$ cat config.mk
export PLATFORM = ihp-sg13g2
export DESIGN_NAME = ntt_butterfly
export DESIGN_NICKNAME = d
export VERILOG_FILES = /design/src/rtl/ntt_butterfly.sv
export SDC_FILE = /design/constraint.sdc
export NUM_CORES = 1
export LEC_CHECK = 0
export ABC_AREA = 0
export ABC_CLOCK_PERIOD_IN_PS = 5800
export BUFFER_PORTS_ARGS = -buffer_cell sg13g2_buf_1
export CAP_MARGIN = 20
export CORE_MARGIN = 24
export CORE_UTILIZATION = 40
export CTS_CLUSTER_SIZE = 8
export DETAILED_ROUTE_END_ITERATION = 16
export PLACE_DENSITY_LB_ADDON = 0.15
export SLEW_MARGIN = 15
export SYNTH_ARGS = -nofsm -noshare
export SYNTH_HDL_FRONTEND = slang
export SYNTH_SLANG_ARGS = --single-unit
$ cat constraint.sdc
create_clock -name clk -period 5.8 [get_ports clk]
set_input_delay 0 -clock clk [delete_from_list [all_inputs] [get_ports clk]]
set_output_delay 0 -clock clk [all_outputs]
set_load 0.005 [all_outputs]
$ cat src/rtl/ntt_butterfly.sv
// ntt_butterfly: radix-2 NTT/INTT butterfly around one Montgomery multiplier.
//
// Contents (package first, then the multiplier, then the top):
//   ntt_pkg       - modulus constants (DATA_WIDTH, Q, Q_M, Q_K)
//   mo_mul        - pipelined Montgomery multiplier, res = a*b*2^-Q_K mod Q
//   ntt_butterfly - Cooley-Tukey (mode 0) / Gentleman-Sande (mode 1) butterfly
//
// ntt_butterfly ports:
//   clk        system clock
//   rst        asynchronous active-high reset
//   in_valid   operand set valid this cycle (no backpressure)
//   in_mode    0 = CT (forward NTT), 1 = GS (inverse NTT)
//   in_a/in_b  upper/lower coefficient, 0..Q-1
//   in_w       twiddle in Montgomery form (w*2^DATA_WIDTH mod Q), 0..Q-1
//   out_valid  result valid, exactly MUL_LAT+1 cycles after in_valid
//   out_mode   mode of the emerging result
//   out_x/y    results, 0..Q-1; held between valid results
//
// Optional build macro BFLY_DIV2_EN: in GS mode both outputs are halved mod Q
// in the final register stage (folds the INTT 1/2 scaling into each stage).
// Latency is unchanged and CT mode is unaffected.

package ntt_pkg;
  localparam int unsigned DATA_WIDTH = 12;
  localparam int unsigned Q          = 3329;
  // -Q^-1 mod 2^Q_K, used for the Montgomery quotient
  localparam int unsigned Q_M        = 3327;
  // Montgomery radix exponent, R = 2^Q_K
  localparam int unsigned Q_K        = 12;
endpackage

// mo_mul: Montgomery product res = a*b*R^-1 mod Q with a lazy final reduction,
// so res may equal Q exactly (never more). The operand flops live in the
// caller, so MUL_LAT counts the caller's operand register plus MUL_LAT-1
// internal stages here. MUL_LAT must be at least 4.
//   clk  clock
//   a/b  operands, 0..Q-1
//   res  product, 0..Q
module mo_mul
  import ntt_pkg::*;
#(
  parameter int unsigned MUL_LAT = 6
) (
  input  logic                  clk,
  input  logic [DATA_WIDTH-1:0] a,
  input  logic [DATA_WIDTH-1:0] b,
  output logic [DATA_WIDTH-1:0] res
);

  localparam int unsigned W   = DATA_WIDTH;
  localparam int unsigned PW  = 2 * W;
  localparam int unsigned SW  = 2 * W + 1;
  localparam int unsigned TW  = W + 1;
  localparam int unsigned Pad = MUL_LAT - 4;

  localparam logic [W-1:0]  QmW = W'(Q_M);
  localparam logic [SW-1:0] QS  = SW'(Q);
  localparam logic [TW-1:0] QT  = TW'(Q);

  logic [PW-1:0] prod_q;
  logic [PW-1:0] prod2_q;
  logic [W-1:0]  m_q;
  logic [SW-1:0] sum;
  logic [TW-1:0] t;
  logic [TW-1:0] lazy;
  logic [W-1:0]  r_q;

  // Stage A: full product. Stage B: quotient m = (p mod R) * Q_M mod R.
  always_ff @(posedge clk) begin
    prod_q  <= PW'(a) * PW'(b);
    prod2_q <= prod_q;
    m_q     <= prod_q[W-1:0] * QmW;
  end

  // Stage C: t = (p + m*Q) / R, exact division since the low bits cancel.
  // t < 2Q, so one subtraction when t > Q leaves 0..Q.
  always_comb begin
    sum  = SW'(prod2_q) + SW'(m_q) * QS;
    t    = TW'(sum >> Q_K);
    lazy = (t > QT) ? (t - QT) : t;
  end

  always_ff @(posedge clk) begin
    r_q <= W'(lazy);
  end

  if (Pad == 0) begin : g_nopad
    assign res = r_q;
  end else begin : g_pad
    logic [W-1:0] pad_q [Pad];
    always_ff @(posedge clk) begin
      pad_q[0] <= r_q;
      for (int i = 1; i < Pad; i++) begin
        pad_q[i] <= pad_q[i-1];
      end
    end
    assign res = pad_q[Pad-1];
  end

endmodule

module ntt_butterfly
  import ntt_pkg::*;
#(
  parameter int unsigned MUL_LAT = 6
) (
  input  logic                  clk,
  input  logic                  rst,
  input  logic                  in_valid,
  input  logic                  in_mode,
  input  logic [DATA_WIDTH-1:0] in_a,
  input  logic [DATA_WIDTH-1:0] in_b,
  input  logic [DATA_WIDTH-1:0] in_w,
  output logic                  out_valid,
  output logic                  out_mode,
  output logic [DATA_WIDTH-1:0] out_x,
  output logic [DATA_WIDTH-1:0] out_y
);

  localparam int unsigned W  = DATA_WIDTH;
  localparam int unsigned TW = W + 1;
  localparam logic [TW-1:0] QT = TW'(Q);

  // Modular helpers: operands in 0..Q-1, one W+1 bit op plus one correction.
  function automatic logic [W-1:0] add_mod(input logic [W-1:0] x, input logic [W-1:0] y);
    logic [TW-1:0] s;
    s = TW'(x) + TW'(y);
    return (s >= QT) ? W'(s - QT) : W'(s);
  endfunction

  // |x-y| < Q < 2^W, so bit W of the difference is the borrow.
  function automatic logic [W-1:0] sub_mod(input logic [W-1:0] x, input logic [W-1:0] y);
    logic [TW-1:0] d;
    d = TW'(x) - TW'(y);
    return d[W] ? W'(d + QT) : W'(d);
  endfunction

  // Folds a lazy multiplier result of exactly Q (or anything >= Q) back below Q.
  function automatic logic [W-1:0] norm(input logic [W-1:0] v);
    return (TW'(v) >= QT) ? W'(TW'(v) - QT) : v;
  endfunction

`ifdef BFLY_DIV2_EN
  // v/2 mod Q: odd values become even after adding the (odd) modulus.
  function automatic logic [W-1:0] halve(input logic [W-1:0] v);
    return v[0] ? W'((TW'(v) + QT) >> 1) : (v >> 1);
  endfunction
`endif

  // Control pipeline: index k holds the op that entered k cycles ago.
  logic [MUL_LAT:1] vld_q;
  logic [MUL_LAT:1] mode_q;

  always_ff @(posedge clk or posedge rst) begin
    if (rst) begin
      vld_q  <= '0;
      mode_q <= '0;
    end else begin
      vld_q  <= {vld_q[MUL_LAT-1:1], in_valid};
      mode_q <= {mode_q[MUL_LAT-1:1], in_mode};
    end
  end

  // Stage 1: both modes are prepared; the stage-1 mode picks which pair is used.
  logic [W-1:0] a1_q;
  logic [W-1:0] b1_q;
  logic [W-1:0] w1_q;
  logic [W-1:0] s1_q;
  logic [W-1:0] d1_q;

  always_ff @(posedge clk) begin
    a1_q <= in_a;
    b1_q <= in_b;
    w1_q <= in_w;
    s1_q <= add_mod(in_a, in_b);
    d1_q <= sub_mod(in_a, in_b);
  end

  logic [W-1:0] mul_op;
  logic [W-1:0] pass;
  logic [W-1:0] mul_res;

  always_comb begin
    mul_op = mode_q[1] ? d1_q : b1_q;
    pass   = mode_q[1] ? s1_q : a1_q;
  end

  mo_mul #(
    .MUL_LAT(MUL_LAT)
  ) u_mo_mul (
    .clk(clk),
    .a  (mul_op),
    .b  (w1_q),
    .res(mul_res)
  );

  // Upper operand (a for CT, s for GS) delayed to meet the multiplier result.
  logic [W-1:0] dl_q [MUL_LAT-1];

  always_ff @(posedge clk) begin
    dl_q[0] <= pass;
    for (int i = 1; i < MUL_LAT - 1; i++) begin
      dl_q[i] <= dl_q[i-1];
    end
  end

  // Final stage, selected by the mode that travelled alongside the data.
  logic [W-1:0] upper;
  logic [W-1:0] t_n;
  logic [W-1:0] ct_x;
  logic [W-1:0] ct_y;
  logic [W-1:0] gs_x;
  logic [W-1:0] gs_y;
  logic [W-1:0] x_d;
  logic [W-1:0] y_d;

  always_comb begin
    upper = dl_q[MUL_LAT-2];
    t_n   = norm(mul_res);
    ct_x  = add_mod(upper, t_n);
    ct_y  = sub_mod(upper, t_n);
`ifdef BFLY_DIV2_EN
    gs_x  = halve(upper);
    gs_y  = halve(t_n);
`else
    gs_x  = upper;
    gs_y  = t_n;
`endif
    x_d   = mode_q[MUL_LAT] ? gs_x : ct_x;
    y_d   = mode_q[MUL_LAT] ? gs_y : ct_y;
  end

  always_ff @(posedge clk or posedge rst) begin
    if (rst) begin
      out_valid <= 1'b0;
      out_mode  <= 1'b0;
      out_x     <= '0;
      out_y     <= '0;
    end else begin
      out_valid <= vld_q[MUL_LAT];
      if (vld_q[MUL_LAT]) begin
        out_mode <= mode_q[MUL_LAT];
        out_x    <= x_d;
        out_y    <= y_d;
      end
    end
  end

endmodule

## Word level (Yosys, flattened, before mapping)

Memories as Yosys holds them, arrays and structs flattened.
Cells that the tools add are included.

| cells by class | value |
|---|---|
| $add $sub $neg | 11 |
| multiply operators | 3 |
| $lt $le $gt $ge | 4 |
| mux-type cells | 10 |

Operator list:

| operator | number |
|---|---|
| $mux 12 | 10 |
| $sub 12x12->12 const B | 4 |
| $add 12x12->13 | 2 |
| $ge 13x12->1 const B | 2 |
| $sub 12x12->13 | 2 |
| $add 24x24->25 | 1 |
| $add 12x12->12 const B | 2 |
| $mul 12x12->24 | 1 |
| $mul 12x12->24 const B | 1 |
| $gt 13x12->1 const B | 1 |
| $ge 12x12->1 const B | 1 |
| $mul 12x11->12 const B | 1 |

| storage, ports and cells | value |
|---|---|
| bits in registers | 170 |
| RAM bits | 84 |
| input bits | 40 |
| output and inout port bits | 26 |
| word-level logic and storage cells | 45 |
| memories kept | 2 |

Memories:

| memory | words | bits a word | read ports | clocked after Yosys merged registers in | write ports | line | source |
|---|---|---|---|---|---|---|---|
| dl_q | 5 | 12 | 5 | 0 | 5 | 198 | `logic [W-1:0] dl_q [MUL_LAT-1];` |
| u_mo_mul.g_pad.pad_q | 2 | 12 | 2 | 0 | 2 | 90 | `logic [W-1:0] pad_q [Pad];` |

## Longest topological paths before layout

Gate-level depths: netlist (run 1).
An unclocked memory read counts as a cell.

| logic depth | value |
|---|---|
| word-level depth | 7 |
| gate-level depth with buffers | 30 |
| depth with buffers taken out | 21 |

## Cells and area by module

A second synthesis (run 1) with hierarchy kept.

| second synthesis, totals | value |
|---|---|
| cell total of the unflattened synthesis | 3284 |
| area, all modules | 43709.3 µm² |

Modules (own cells, without submodules):

| module | times used | cells each | area each (µm²) | seq. area each (µm²) |
|---|---|---|---|---|
| mo_mul | 1 | 2133 | 25836.6 | 4653.9 |
| ntt_butterfly | 1 | 1151 | 17872.8 | 7740.2 |

## Least setup slack after synthesis (run 1)

Ideal clock, no wire load.

| path | value |
|---|---|
| path kind | register to register |
| from | register mode_q[1] in the netlist's numbering |
| to | register u_mo_mul.prod_q[21] |
| setup time | 0.130 ns |
| data arrival time | 3.337 ns |
| required time | 5.670 ns |
| path slack | 2.333 ns |
| cell stages (with the launch flop) | 30 |
| path buffers | 8 |
| period minus slack after synthesis | 3.467 ns |
| cell sequence | dfrbpq_1 -> buf_16 -> mux2_1 -> buf_8 -> a221oi_1 -> or3_1 -> buf_2 -> nand3_1 -> buf_2 -> a21o_1 -> buf_4 -> and4_1 -> nor4_2 -> buf_4 -> nor4_1 -> nor4_1 -> and3_1 -> buf_2 -> nor3_2 -> nor4_1 -> nor3_2 -> nand3_1 -> buf_8 -> nand2_2 -> a21oi_2 -> a221oi_1 -> o21ai_1 -> mux2_1 -> a221oi_1 -> xnor2_1 |

| on the way | value |
|---|---|
| cells in the longest elaborated chain, start to end | 2 |

Ends and longest elaborated chain:

| what | line | source |
|---|---|---|
| start, declared | 152 | `logic [MUL_LAT:1] mode_q;` |
| start signal, assigned | 160 | `mode_q <= {mode_q[MUL_LAT-1:1], in_mode};` |
| $mux 12 | 184 | `mul_op = mode_q[1] ? d1_q : b1_q;` |
| $mul 12x12->24 | 70 | `prod_q <= PW'(a) * PW'(b);` |
| end signal, assigned | 70 |  |
| end, declared | 60 | `logic [PW-1:0] prod_q;` |

Every way passes these cells.
A chain may end at the register's enable or synchronous reset.

## Worst setup path in the final report (run 1)

Ends and elaborated chain as after synthesis.

==> results of run 1 <==
## cell usage after synthesis (all sizes together)
cell	instances
nand2	373
xnor2	354
buf	350
nor2	277
o21ai	256
dfrbpq	253
a21oi	223
inv	116
xor2	113
and2	98
nand3	90
a22oi	83
nor3	83
a221oi	80
nand2b	77
a21o	74
mux2	63
nor2b	63
or2	54
nand4	47
nor4	35
or3	25
nand3b	20
and3	18
and4	15
or4	12
tiehi	1
## area by class of cell
cell class              instances  area (um^2)
clock inverters                 2        12.70
tie cells                     215         1560
multi-input cells            2533        26530
clock buffers                  41         1860
fillers                      6705        61220
repair buffers                278         2362
inverters                     116        633.2
flip-flops and latches        253        12390
## worst max path at each step
stage | from | slack (ns) | end
final | mode_q[1] | 1.01 | u_mo_mul.prod_q[21]
after global routing | mode_q[1] | 0.53 | u_mo_mul.prod_q[21]
after floorplan | mode_q[1] | 2.33 | u_mo_mul.prod_q[21]
after CTS | mode_q[1] | 1.02 | u_mo_mul.prod_q[21]
after global placement | mode_q[1] | 1.22 | u_mo_mul.prod_q[21]
after detailed placement | mode_q[1] | 1.06 | u_mo_mul.prod_q[21]
## logic make-up after synthesis
logic type	count (synthesis)
compound gates	716
xor+xnor	467
buf+inv	466
flops	253
mux	63
other cells	1
simple gates	1287
## routing by layer
metal / up-vias / routed length, um / global-route usage
Metal1: 11255 / - / -
Metal2: 9661 / 43890 / 0.1880
Metal3: 588 / 35090 / 0.1153
Metal4: 2 / 3250 / 0.0004445
Metal5: - / 9 / 0
## state kept, by name, indices dropped and copies added, names as in the netlist, 6 cells and up
register / flops
out_y: 12
u_mo_mul.r_q: 12
d1_q: 12
out_x: 12
w1_q: 12
dl_q: 60
mode_q: 6
u_mo_mul.m_q: 11
u_mo_mul.g_pad.pad_q: 24
b1_q: 12
vld_q: 6
u_mo_mul.prod_q: 24
s1_q: 12
a1_q: 12
u_mo_mul.prod2_q: 24
## stage by stage
| step | util | worst slack, ns |
|---|---|---|
| after detailed placement | 0.4022 | 1.060 |
| final | 0.4256 | 1.005 |
| after CTS | 0.4256 | 1.015 |
| after floorplan | - | 2.333 |
| after global routing | 0.4256 | 0.5254 |
| after global placement | 0.4022 | 1.219 |
## worst reg2reg max path: stages (launching register included)
cell	delay (ns)
sg13g2_dfrbpq_1	0.28
sg13g2_buf_1	0.21
sg13g2_buf_1	0.19
sg13g2_mux2_2	0.20
sg13g2_buf_1	0.14
sg13g2_buf_1	0.19
sg13g2_a22oi_1	0.10
sg13g2_o21ai_1	0.31
sg13g2_xnor2_1	0.20
sg13g2_xor2_1	0.22
sg13g2_xnor2_1	0.17
sg13g2_buf_1	0.19
sg13g2_nor3_1	0.07
sg13g2_or4_1	0.22
sg13g2_or3_1	0.15
sg13g2_a21oi_1	0.14
sg13g2_nor3_1	0.08
sg13g2_a221oi_1	0.19
sg13g2_nand3b_1	0.12
sg13g2_nand3_1	0.33
sg13g2_nor2_2	0.17
sg13g2_a21oi_2	0.06
sg13g2_a221oi_1	0.20
sg13g2_o21ai_1	0.16
sg13g2_mux2_1	0.15
sg13g2_a221oi_1	0.10
sg13g2_xnor2_1	0.12
## cell usage in the layout, fill, tap and decap left out, types with 83 or more instances in the layout
master	count
sg13g2_tiehi	215
sg13g2_a21oi_1	216
sg13g2_dfrbpq_1	253
sg13g2_o21ai_1	256
sg13g2_and2_1	98
sg13g2_a22oi_1	83
sg13g2_nand2_1	359
sg13g2_nor2_1	273
sg13g2_buf_1	240
sg13g2_xnor2_1	354
sg13g2_inv_1	116
sg13g2_xor2_1	113
sg13g2_nand3_1	90
==> results.md, run 1 <==
Status:
- The run finished with clean final reports.

Timing:
- The final number of setup-violating endpoints is 0.
- Setup repair after global routing left no endpoint under its margin.
- The post-route worst hold slack is 0.1772 ns.
- The clock period minus final worst setup slack is 4.795 ns.
- Between clock sinks in the finished design, the worst skew comes to 0.01500 ns.
- The number of max-fanout violations in the final report is 0.
- Adding up every negative setup slack in the final design gives 0 ns.
- The achievable clock frequency is 208.6 MHz.
- The hold violation total from the final report came to 0.
- The worst relative slew slack is 0.7598.
- The portion of the clock cycle consumed by the worst path in the final layout is 0.8267.
- The number of slew-limit violations in the final report is 0.
- For the pin with the worst max-slew slack, the measured transition is 0.6023 ns.

Place:
- Summing all placed instances gives a cell area of 42860 um^2.
- Port buffering added 65 buffers.
- The HPWL after detailed placement is 67.72 mm.
- Routability-driven placement finished with a final weighted congestion of 0.4855.
- The number of cells after detailed placement is 3357.

Clock network:
- After clock tree synthesis, the clock-pin slew on the worst setup and hold paths is 0.03 ns.
- The H-tree generated during clock tree synthesis spans 3 levels.
- The tree built by TritonCTS fans out to 253 sinks.
- The number of CTS-inserted buffers is 41.
- The clock reaches the later pin of the worst-skew pair after 0.28 ns.
- The tree is rooted in a sg13g2_buf_16.
- The post-CTS setup repair buffer count is 0.
- The maximum buffer depth of the clock tree is 3.
- The number of hold buffers added after cts is 38.
- The number of gates resized after CTS was 0.
- The TritonCTS clock tree is built.

Logic synthesis:
- The count of warnings emitted by yosys is 2.
- The share of the synthesized area in the top cell type is 0.2883.
- Sorting the synthesized cells by area gives the leading types as sg13g2_dfrbpq_1 (29%), sg13g2_xnor2_1 (12%), sg13g2_nand2_1 (6.1%).
- The register area share after synthesis is 0.2883.
- Of the total synthesized cell area, the portion taken by AND, OR, NAND and NOR gates is 0.2608.
- sg13g2_dfrbpq_1 takes more of the synthesized area than any other cell.
- The combinational family with the most area after synthesis is simple AND/OR/NAND/NOR gates.
- The number of unique standard cell types used by synthesis is 40.
- The number of storage elements in the synthesis netlist is 253.
- The multiplexer share of the synthesized area is 0.02676.
- The average instance in the mapped netlist occupies 13.22 um^2.
- In this run the cell area of the synthesized design comes to 42990 um^2.
- Of the total synthesized cell area, the portion taken by XOR and XNOR cells is 0.1577.
- The gate count of the mapped netlist is 3253.
- The post-synthesis compound-gate area fraction came to 0.1718.

GRT:
- The first global-routing pass estimated 130.3 mm of wire.
- The remaining global-route overflow is 0.
- The number of antenna violations at the first check in global routing is 0.
- The pin count of the biggest net entering global routing is 9.
- The number of global-route vias before repair is 20.69k.
- The total track usage is 0.07414.

Detailed routing:
- The total number of vias is 21.51k.
- The first detailed-routing pass ran for 5 iterations.
- The detail-routed net length per standard cell is 23.92 um.
- In the routed design, unresolved DRC markers number 0.
- The average via count per standard cell is 6.255.
- The remaining number of nets flagged by the antenna check after routing is 0.
- After the first detailed-routing iteration, the DRC count stood at 1349.
- The routed wire length is 82.24 mm.

Critical path:
- The cell with the biggest individual delay on the critical path is sg13g2_nand3_1.
- Among cell families on the critical path, the largest total delay comes from compound AO/OA/AOI/OAI gates.
- The data arrival time of the worst path is 4.93 ns.
- The destination of the worst register-to-register timing path is u_mo_mul.prod_q[21].
- The number of buffers and inverters on the critical path is 5.
- In this design, the critical path's most frequently occurring cell is sg13g2_buf_1.
- The type of element launching the critical path is a register.
- The slack of the worst reg-to-reg path is 1.01 ns.
- For this run, the slowest stage of the critical path takes 0.33 ns.
- The data required time at the worst endpoint is 5.93 ns.
- The worst setup path category is reg -> reg.
- For the worst flop-to-flop path, the logic depth is 26.
- The nature of the critical path endpoint is a register.
- The peak fanout along the critical path is 8.
- The startpoint identified for the worst register-to-register timing path is mode_q[1].
- In this run the number of cells on the critical path is 26.

Final layout:
- The final non-filler cell total is 3438.
- The final instance area is 45350 um^2.
- At the end of the flow, the number of nets in the layout was 3478.
- Relative to the synthesized area, the layout overhead comes to 5.491%.
- The number of antenna diodes in the final layout is 0.
- Of the cells placed in the final design, the portion with a size suffix greater than 1 is 0.02560.

Die:
- The well tap count is 0.
- The I/O pin count is 66.
- The die footprint is 141300 um^2.
- The number of placement rows is 86.
- The placeable core area is 106600 um^2.
- The horizontal die dimension is 375.8 um.
- The die is 375.8 um tall.
- The effective utilization at floorplan is 0.4034.

Hold path:
- The path class of the tightest hold or removal check is in -> async.

Flow run:
- The number of max-capacitance violations reported is 0.
Power of run 1 is left out: the tool's default activity adds up to more than one toggle a clock period on the data nets, which glitch-free logic cannot reach.
==> inputs of run 2 (changes only) <==
Settings changed: ABC_CLOCK_PERIOD_IN_PS 5800 to 4900.
Clock period 5.8 ns to 4.9 ns, I/O delays scaled along.
==> results.md, run 2 (synthesized netlist as in run 1, its figures left out) <==
Final layout:
- The most common cell after layout, fill and taps aside is sg13g2_nand2_1.
- The synthesis-to-finish area growth is 5.626%.
- For this run, the post-layout net count is 3483.
- More flip-flops sit in one register than any other, and that register is dl_q.
- In the final layout, the share of cells above drive strength 1 is 0.02644.
- The filler cell count in the final layout is 6758.
- Leaving out fill and tap cells, the most frequent cells in the layout are sg13g2_nand2_1 (359), sg13g2_xnor2_1 (354), sg13g2_nor2_1 (273), sg13g2_o21ai_1 (256), sg13g2_dfrbpq_1 (253).
- The antenna cell count is 0.
- The number of flip-flops in the largest register is 60.

Timing:
- Timing would allow up to 221.7 MHz.
- The portion of the clock cycle consumed by the worst path in the final layout is 0.9207.
- The final number of setup-violating endpoints is 0.
- The pin slew with the least headroom to its limit is 0.5566 ns.
- On the final layout, the worst clock skew is 0.01518 ns.
- The number of slew-limit violations in the final report was 0.
- Setup repair after global routing left no endpoint under its margin.
- The number of max-fanout violations in the final report is 0.
- The clock period minus final worst setup slack is 4.511 ns.
- The worst pin sits at a relative slew slack of 0.7780.
- The accumulated negative setup slack is 0 ns.
- The hold violation total from the final report came to 0.

Critical path:
- The nature of the critical path endpoint is a register.
- The source of the worst register-to-register timing path is mode_q[1].
- The critical path contains buffers and inverters numbering 6 combined.
- The cell seen most often among critical-path stages is sg13g2_buf_1.
- The data required time at the worst endpoint is 5.04 ns.
- The cell with the biggest individual delay on the critical path is sg13g2_o21ai_1.
- The most critical setup path has its startpoint at mode_q[1].
- The worst setup path is launched from a register.
- Grouping stages by cell kind, the critical path spends the most delay in compound AO/OA/AOI/OAI gates.
- The largest incremental delay on the critical path is 0.29 ns.
- The worst setup path category is reg -> reg.
- Data on the critical path arrives at its endpoint at 4.65 ns.
- In this run the worst path has a maximum fanout of 8.

Flow run:
- Across the run, the number of max-cap violations was 0.

Detailed routing:
- Dividing the detail-routed wire length by the instance count gives 24.05 um.
- Once detail routing completed, the nets flagged for antenna violations numbered 0.
- The post-detailed-route DRC marker count is 0.
- The average via count per standard cell is 6.276.
- The routed length on Metal2 is 43.79 mm.
- The starting DRC count in detailed routing is 1303.
- The first TritonRoute pass finished after 5 iterations.
- The detailed router placed 21.60k vias in this run.
- Wire segments on Metal4 add up to 3.387 mm in the final route.
- The wire length on Metal3 is 35.53 mm.
- Wires add up to 82.80 mm.

Clock network:
- The number of CTS-inserted buffers is 41.
- The clock net in this run drives a total of 253 sinks.
- After clock tree synthesis, the clock-pin slew on the worst setup and hold paths is 0.03 ns.
- The depth of the CTS H-tree is 3.
- The maximum buffer depth of the clock tree is 3.
- TritonCTS built the clock tree.
- The buffer type at the clock tree root is sg13g2_buf_16.
- At the later pin of the worst-skew pair, clock insertion delay measures 0.28 ns.

Die:
- The number of placement rows is 86.
- The height of the chip is 375.8 um.
- The effective utilization at floorplan is 0.4034.
- The placeable core area is 106600 um^2.
- The well tap count is 0.
- The I/O pin count is 66.
- The die footprint is 141300 um^2.
- The horizontal die dimension is 375.8 um.

Place:
- The HPWL after detailed placement is 67.70 mm.
- The number of I/O port buffers is 65.
- At the end of routability-driven placement, the weighted congestion stood at 0.4955.

Hold path:
- The startpoint identified for the worst hold timing path is u_mo_mul.prod_q[19].
- In this run the worst hold path is classified as reg -> reg.

GRT:
- The first global-routing pass estimated 130.9 mm of wire.
- The remaining global-route overflow is 0.
- The number of global-route vias before repair is 20.65k.
- Entering global routing, the biggest net connects 9 pins.
- The total track usage is 0.07462.
- The number of antenna violations at the first check in global routing is 0.

Status:
- The run finished with clean final reports.
## run 2: cell count changes in the layout (fill, tap and decap cells not counted), sizes merged
cell / delta
inv: -2
buf: +6
## run 2: repair_timing
action	in CTS	in global routing
resized for setup	0	0
setup buffers	0	2
hold endpoints to repair	38	0
endpoints found under the setup margin	0	2
hold buffers	38	0
## run 2: layer usage
| metal | GRT usage | vias up | part of all wire |
|---|---|---|---|
| Metal5 | 0 | - | 0.00098 |
| Metal4 | 0.002726 | 9 | 0.041 |
| Metal3 | 0.1170 | 551 | 0.43 |
| Metal2 | 0.1857 | 9775 | 0.53 |
| Metal1 | - | 11267 | - |
## run 2: final timing paths
check | to | slack [ns] | cells past startpoint
max in group asynchronous | out_x[1] | 4.02 | 5
worst min register to register | u_mo_mul.prod2_q[19] | 0.18 | 0
worst max register to register | u_mo_mul.prod_q[21] | 0.39 | 27
worst max-delay path | u_mo_mul.prod_q[21] | 0.39 | 27
worst min-delay path | u_mo_mul.prod2_q[19] | 0.18 | 0
min in group asynchronous | out_valid | 0.19 | 2
## run 2: layout make-up
cell class,instances,area (um^2),share of cell area
tie cells,215,1560,0.03436
multi-input cells,2533,26530,0.5842
repair buffers,283,2410,0.05306
clock buffers,42,1883,0.04147
inverters,116,633.2,0.01394
flip-flops and latches,253,12390,0.2729
## run 2: stage by stage
step | instances | util | hold slack, ns | setup slack, ns | cell area [um^2]
floorplan | 3467 | - | 0.03223 | 1.433 | 44550
global placement | 3360 | 0.4024 | 0.08333 | 0.5191 | 42890
detailed placement | 3360 | 0.4024 | 0.08439 | 0.3686 | 42890
CTS | 3440 | 0.4259 | 0.1328 | 0.3567 | 45390
global route | 3442 | 0.4261 | 0.1288 | 0.05827 | 45410
finish | 3442 | 0.4261 | 0.1785 | 0.3888 | 45410
Power of run 2 is left out for the same reason.
==> inputs of run 3 (changes only) <==
Settings changed: CORE_ASPECT_RATIO from default to 1.2.
==> results.md, run 3 (synthesized netlist as in run 1, its figures left out) <==
Clock network:
- For this design, the sink count on the clock tree is 253.
- Clock tree synthesis selected as its root buffer the cell sg13g2_buf_16.
- The clock passes through at most 3 buffers.
- At the later pin of the worst-skew pair, clock insertion delay measures 0.28 ns.
- The post-CTS setup repair buffer count is 0.
- The TritonCTS clock tree is built.
- TritonCTS created 41 clock buffers.
- After clock tree synthesis, the clock-pin slew on the worst setup and hold paths is 0.03 ns.
- In this run the number of H-tree levels came out at 3.

Die:
- The die is 347.3 um wide.
- The height of the chip is 407.1 um.
- Pin placement for this block handled 66 I/O pins.
- The floorplan step defined a die boundary enclosing 141400 um^2.
- The floorplan has 94 rows.
- For this floorplan the total number of well-tap instances is 0.
- The initial utilization of the core area, before any placement, comes to 0.4046.
- The placeable core area is 106300 um^2.

Critical path:
- The slowest stage of the critical path belongs to the cell sg13g2_nand3_1.
- STA puts the critical path data required time at 5.04 ns.
- STA classifies the critical path startpoint as a register.
- The setup path with the least slack is of type reg -> reg.
- The cell class contributing the biggest share of worst-path delay is compound AO/OA/AOI/OAI gates.
- The slack of the worst reg-to-reg path is 0.59 ns.
- The critical path crosses 25 cells after its start point.
- STA classifies the critical path endpoint as a register.
- The critical path launch point is mode_q[1].
- The peak fanout along the critical path is 8.
- The length in cells of the worst reg-to-reg path is 25.
- The sum of buffers and inverters on the critical path is 4.
- Counting stages on the worst path, the most repeated cell is sg13g2_a221oi_1.
- The worst register-to-register path begins at mode_q[1].
- The largest incremental delay on the critical path is 0.25 ns.
- The data arrival time of the worst path is 4.46 ns.

Final layout:
- In the final layout, the share of cells above drive strength 1 is 0.02649.
- The number of flip-flops in the largest register is 60.
- Counting flops per register, the top entry is dl_q.
- The top cell types in the final layout, fill and taps aside, are sg13g2_nand2_1 (359), sg13g2_xnor2_1 (354), sg13g2_nor2_1 (273), sg13g2_o21ai_1 (256), sg13g2_dfrbpq_1 (253).
- The antenna cell count is 0.
- The final net count is 3476.
- The synthesis-to-finish area growth is 5.529%.
- Leaving out fill and tap cells, the most frequent cell in the layout is sg13g2_nand2_1.

Detailed routing:
- The detail-routed net length per standard cell is 23.94 um.
- The final layout contains routed wiring with a total length of 82.22 mm.
- In this run, the number of DRC markers left after iteration 0 of detailed routing was 1216.
- The first TritonRoute pass finished after 5 iterations.
- In the routed layout, each cell is associated on average with a via count of 6.266.
- In this run the remaining antenna-violating nets after routing total 0.
- The post-detailed-route DRC marker count is 0.
- The detailed router placed 21.52k vias in this run.

GRT:
- The total track usage is 0.07389.
- Entering global routing, the biggest net connects 9 pins.
- After global routing the overflow that remains totals 0.
- The first global-routing pass estimated 129.1 mm of wire.
- The number of global-route vias before repair was 20.33k.
- The number of antenna violations at the first check in global routing is 1.

Place:
- The HPWL after detailed placement is 67.64 mm.
- OpenSTA, run right after detailed placement, puts the worst setup slack at 0.6183 ns.
- The number of I/O port buffers is 65.
- The congestion estimate from routability-driven global placement came to 0.4957.

Hold path:
- The path class of the lowest-slack min-delay path is in -> reg.
- The worst hold path startpoint is in_w[1].
- Counting instances, the worst hold path has a depth of 2.

Timing:
- The number of slew-limit violations in the final report is 0.
- The worst relative slew slack is 0.8110.
- The final number of setup-violating endpoints is 0.
- For the final database, setup skew stands at 0.01356 ns.
- Of the available clock period, the critical path in the final layout requires 0.8805.
- At the pin with the least slew margin, the transition time is 0.4738 ns.
- For the final routed database, the setup TNS stands at 0 ns.
- Setup repair after global routing left no endpoint under its margin.
- The achievable clock frequency is 231.8 MHz.
- The number of max-fanout violations in the final report came to 0.
- The hold violation total from the final report is 0.
- The routed design could run at a clock period as short as 4.314 ns.
- The worst path meets setup with 0.5856 ns of slack.

Flow run:
- The number of max-capacitance violations reported is 0.

Status:
- The run finished with clean final reports.
run 3: changes by cell type in the layout (fill, tap and decap cells not counted), sizes merged:
| cell | delta |
|---|---|
| dlygate4sd3 | +1 |
| buf | -8 |
run 3: worst reg2reg max path, stage delays in order (launching register included):
cell	delay, ns
sg13g2_dfrbpq_1	0.20
sg13g2_buf_1	0.17
sg13g2_mux2_1	0.22
sg13g2_buf_1	0.20
sg13g2_buf_1	0.18
sg13g2_buf_1	0.20
sg13g2_nand2_2	0.12
sg13g2_a21o_1	0.13
sg13g2_a221oi_1	0.18
sg13g2_xnor2_1	0.17
sg13g2_a21o_1	0.20
sg13g2_a21oi_1	0.11
sg13g2_nor4_1	0.20
sg13g2_nor3_2	0.13
sg13g2_a221oi_1	0.21
sg13g2_nor3_1	0.07
sg13g2_a221oi_1	0.20
sg13g2_nand3b_1	0.12
sg13g2_nand3_1	0.25
sg13g2_nor2_2	0.15
sg13g2_a21oi_2	0.06
sg13g2_a221oi_1	0.18
sg13g2_o21ai_1	0.16
sg13g2_mux2_1	0.15
sg13g2_a221oi_1	0.11
sg13g2_xnor2_1	0.12
run 3: repair_timing:
action | 4_1_cts | 5_1_grt
setup endpoints to repair | 0 | 0
endpoints found under the hold margin | 39 | 0
hold buffers | 39 | 0
gates resized for setup | 0 | 0
run 3: metal layers:
metal / routed length, um / global-route usage / part of all wire / vias up
Metal1: - / - / - / 11253
Metal5: 0 / 0 / 0 / -
Metal3: 32430 / 0.1067 / 0.39 / 632
Metal4: 3587 / 0.0008653 / 0.044 / 0
Metal2: 46210 / 0.1975 / 0.56 / 9638
run 3: through the flow:
step	instance area [um^2]	cells	util	hold slack (ns)
global placement	42850	3354	0.4033	0.08422
finish	45370	3435	0.4270	0.1805
global route	45370	3435	0.4270	0.1178
detailed placement	42850	3354	0.4033	0.08384
CTS	45370	3435	0.4270	0.1203
floorplan	44550	3467	-	0.03223
run 3: layout make-up:
| cell class | instances | area (um^2) |
|---|---|---|
| Tie cell | 215 | 1560 |
| Timing Repair Buffer | 276 | 2368 |
| Inverter | 116 | 633.2 |
| Fill cell | 6682 | 60890 |
| Clock buffer | 42 | 1883 |
| Multi-Input combinational cell | 2533 | 26530 |
| Sequential cell | 253 | 12390 |
run 3: worst paths after layout:
check / endpoint
worst min-delay path: w1_q[1]
worst min register to register: u_mo_mul.g_pad.pad_q[0][20]
min in group asynchronous: vld_q[1]
worst max-delay path: u_mo_mul.prod_q[21]
worst max register to register: u_mo_mul.prod_q[21]
max in group asynchronous: out_x[3]
Power of run 3 is left out for the same reason.
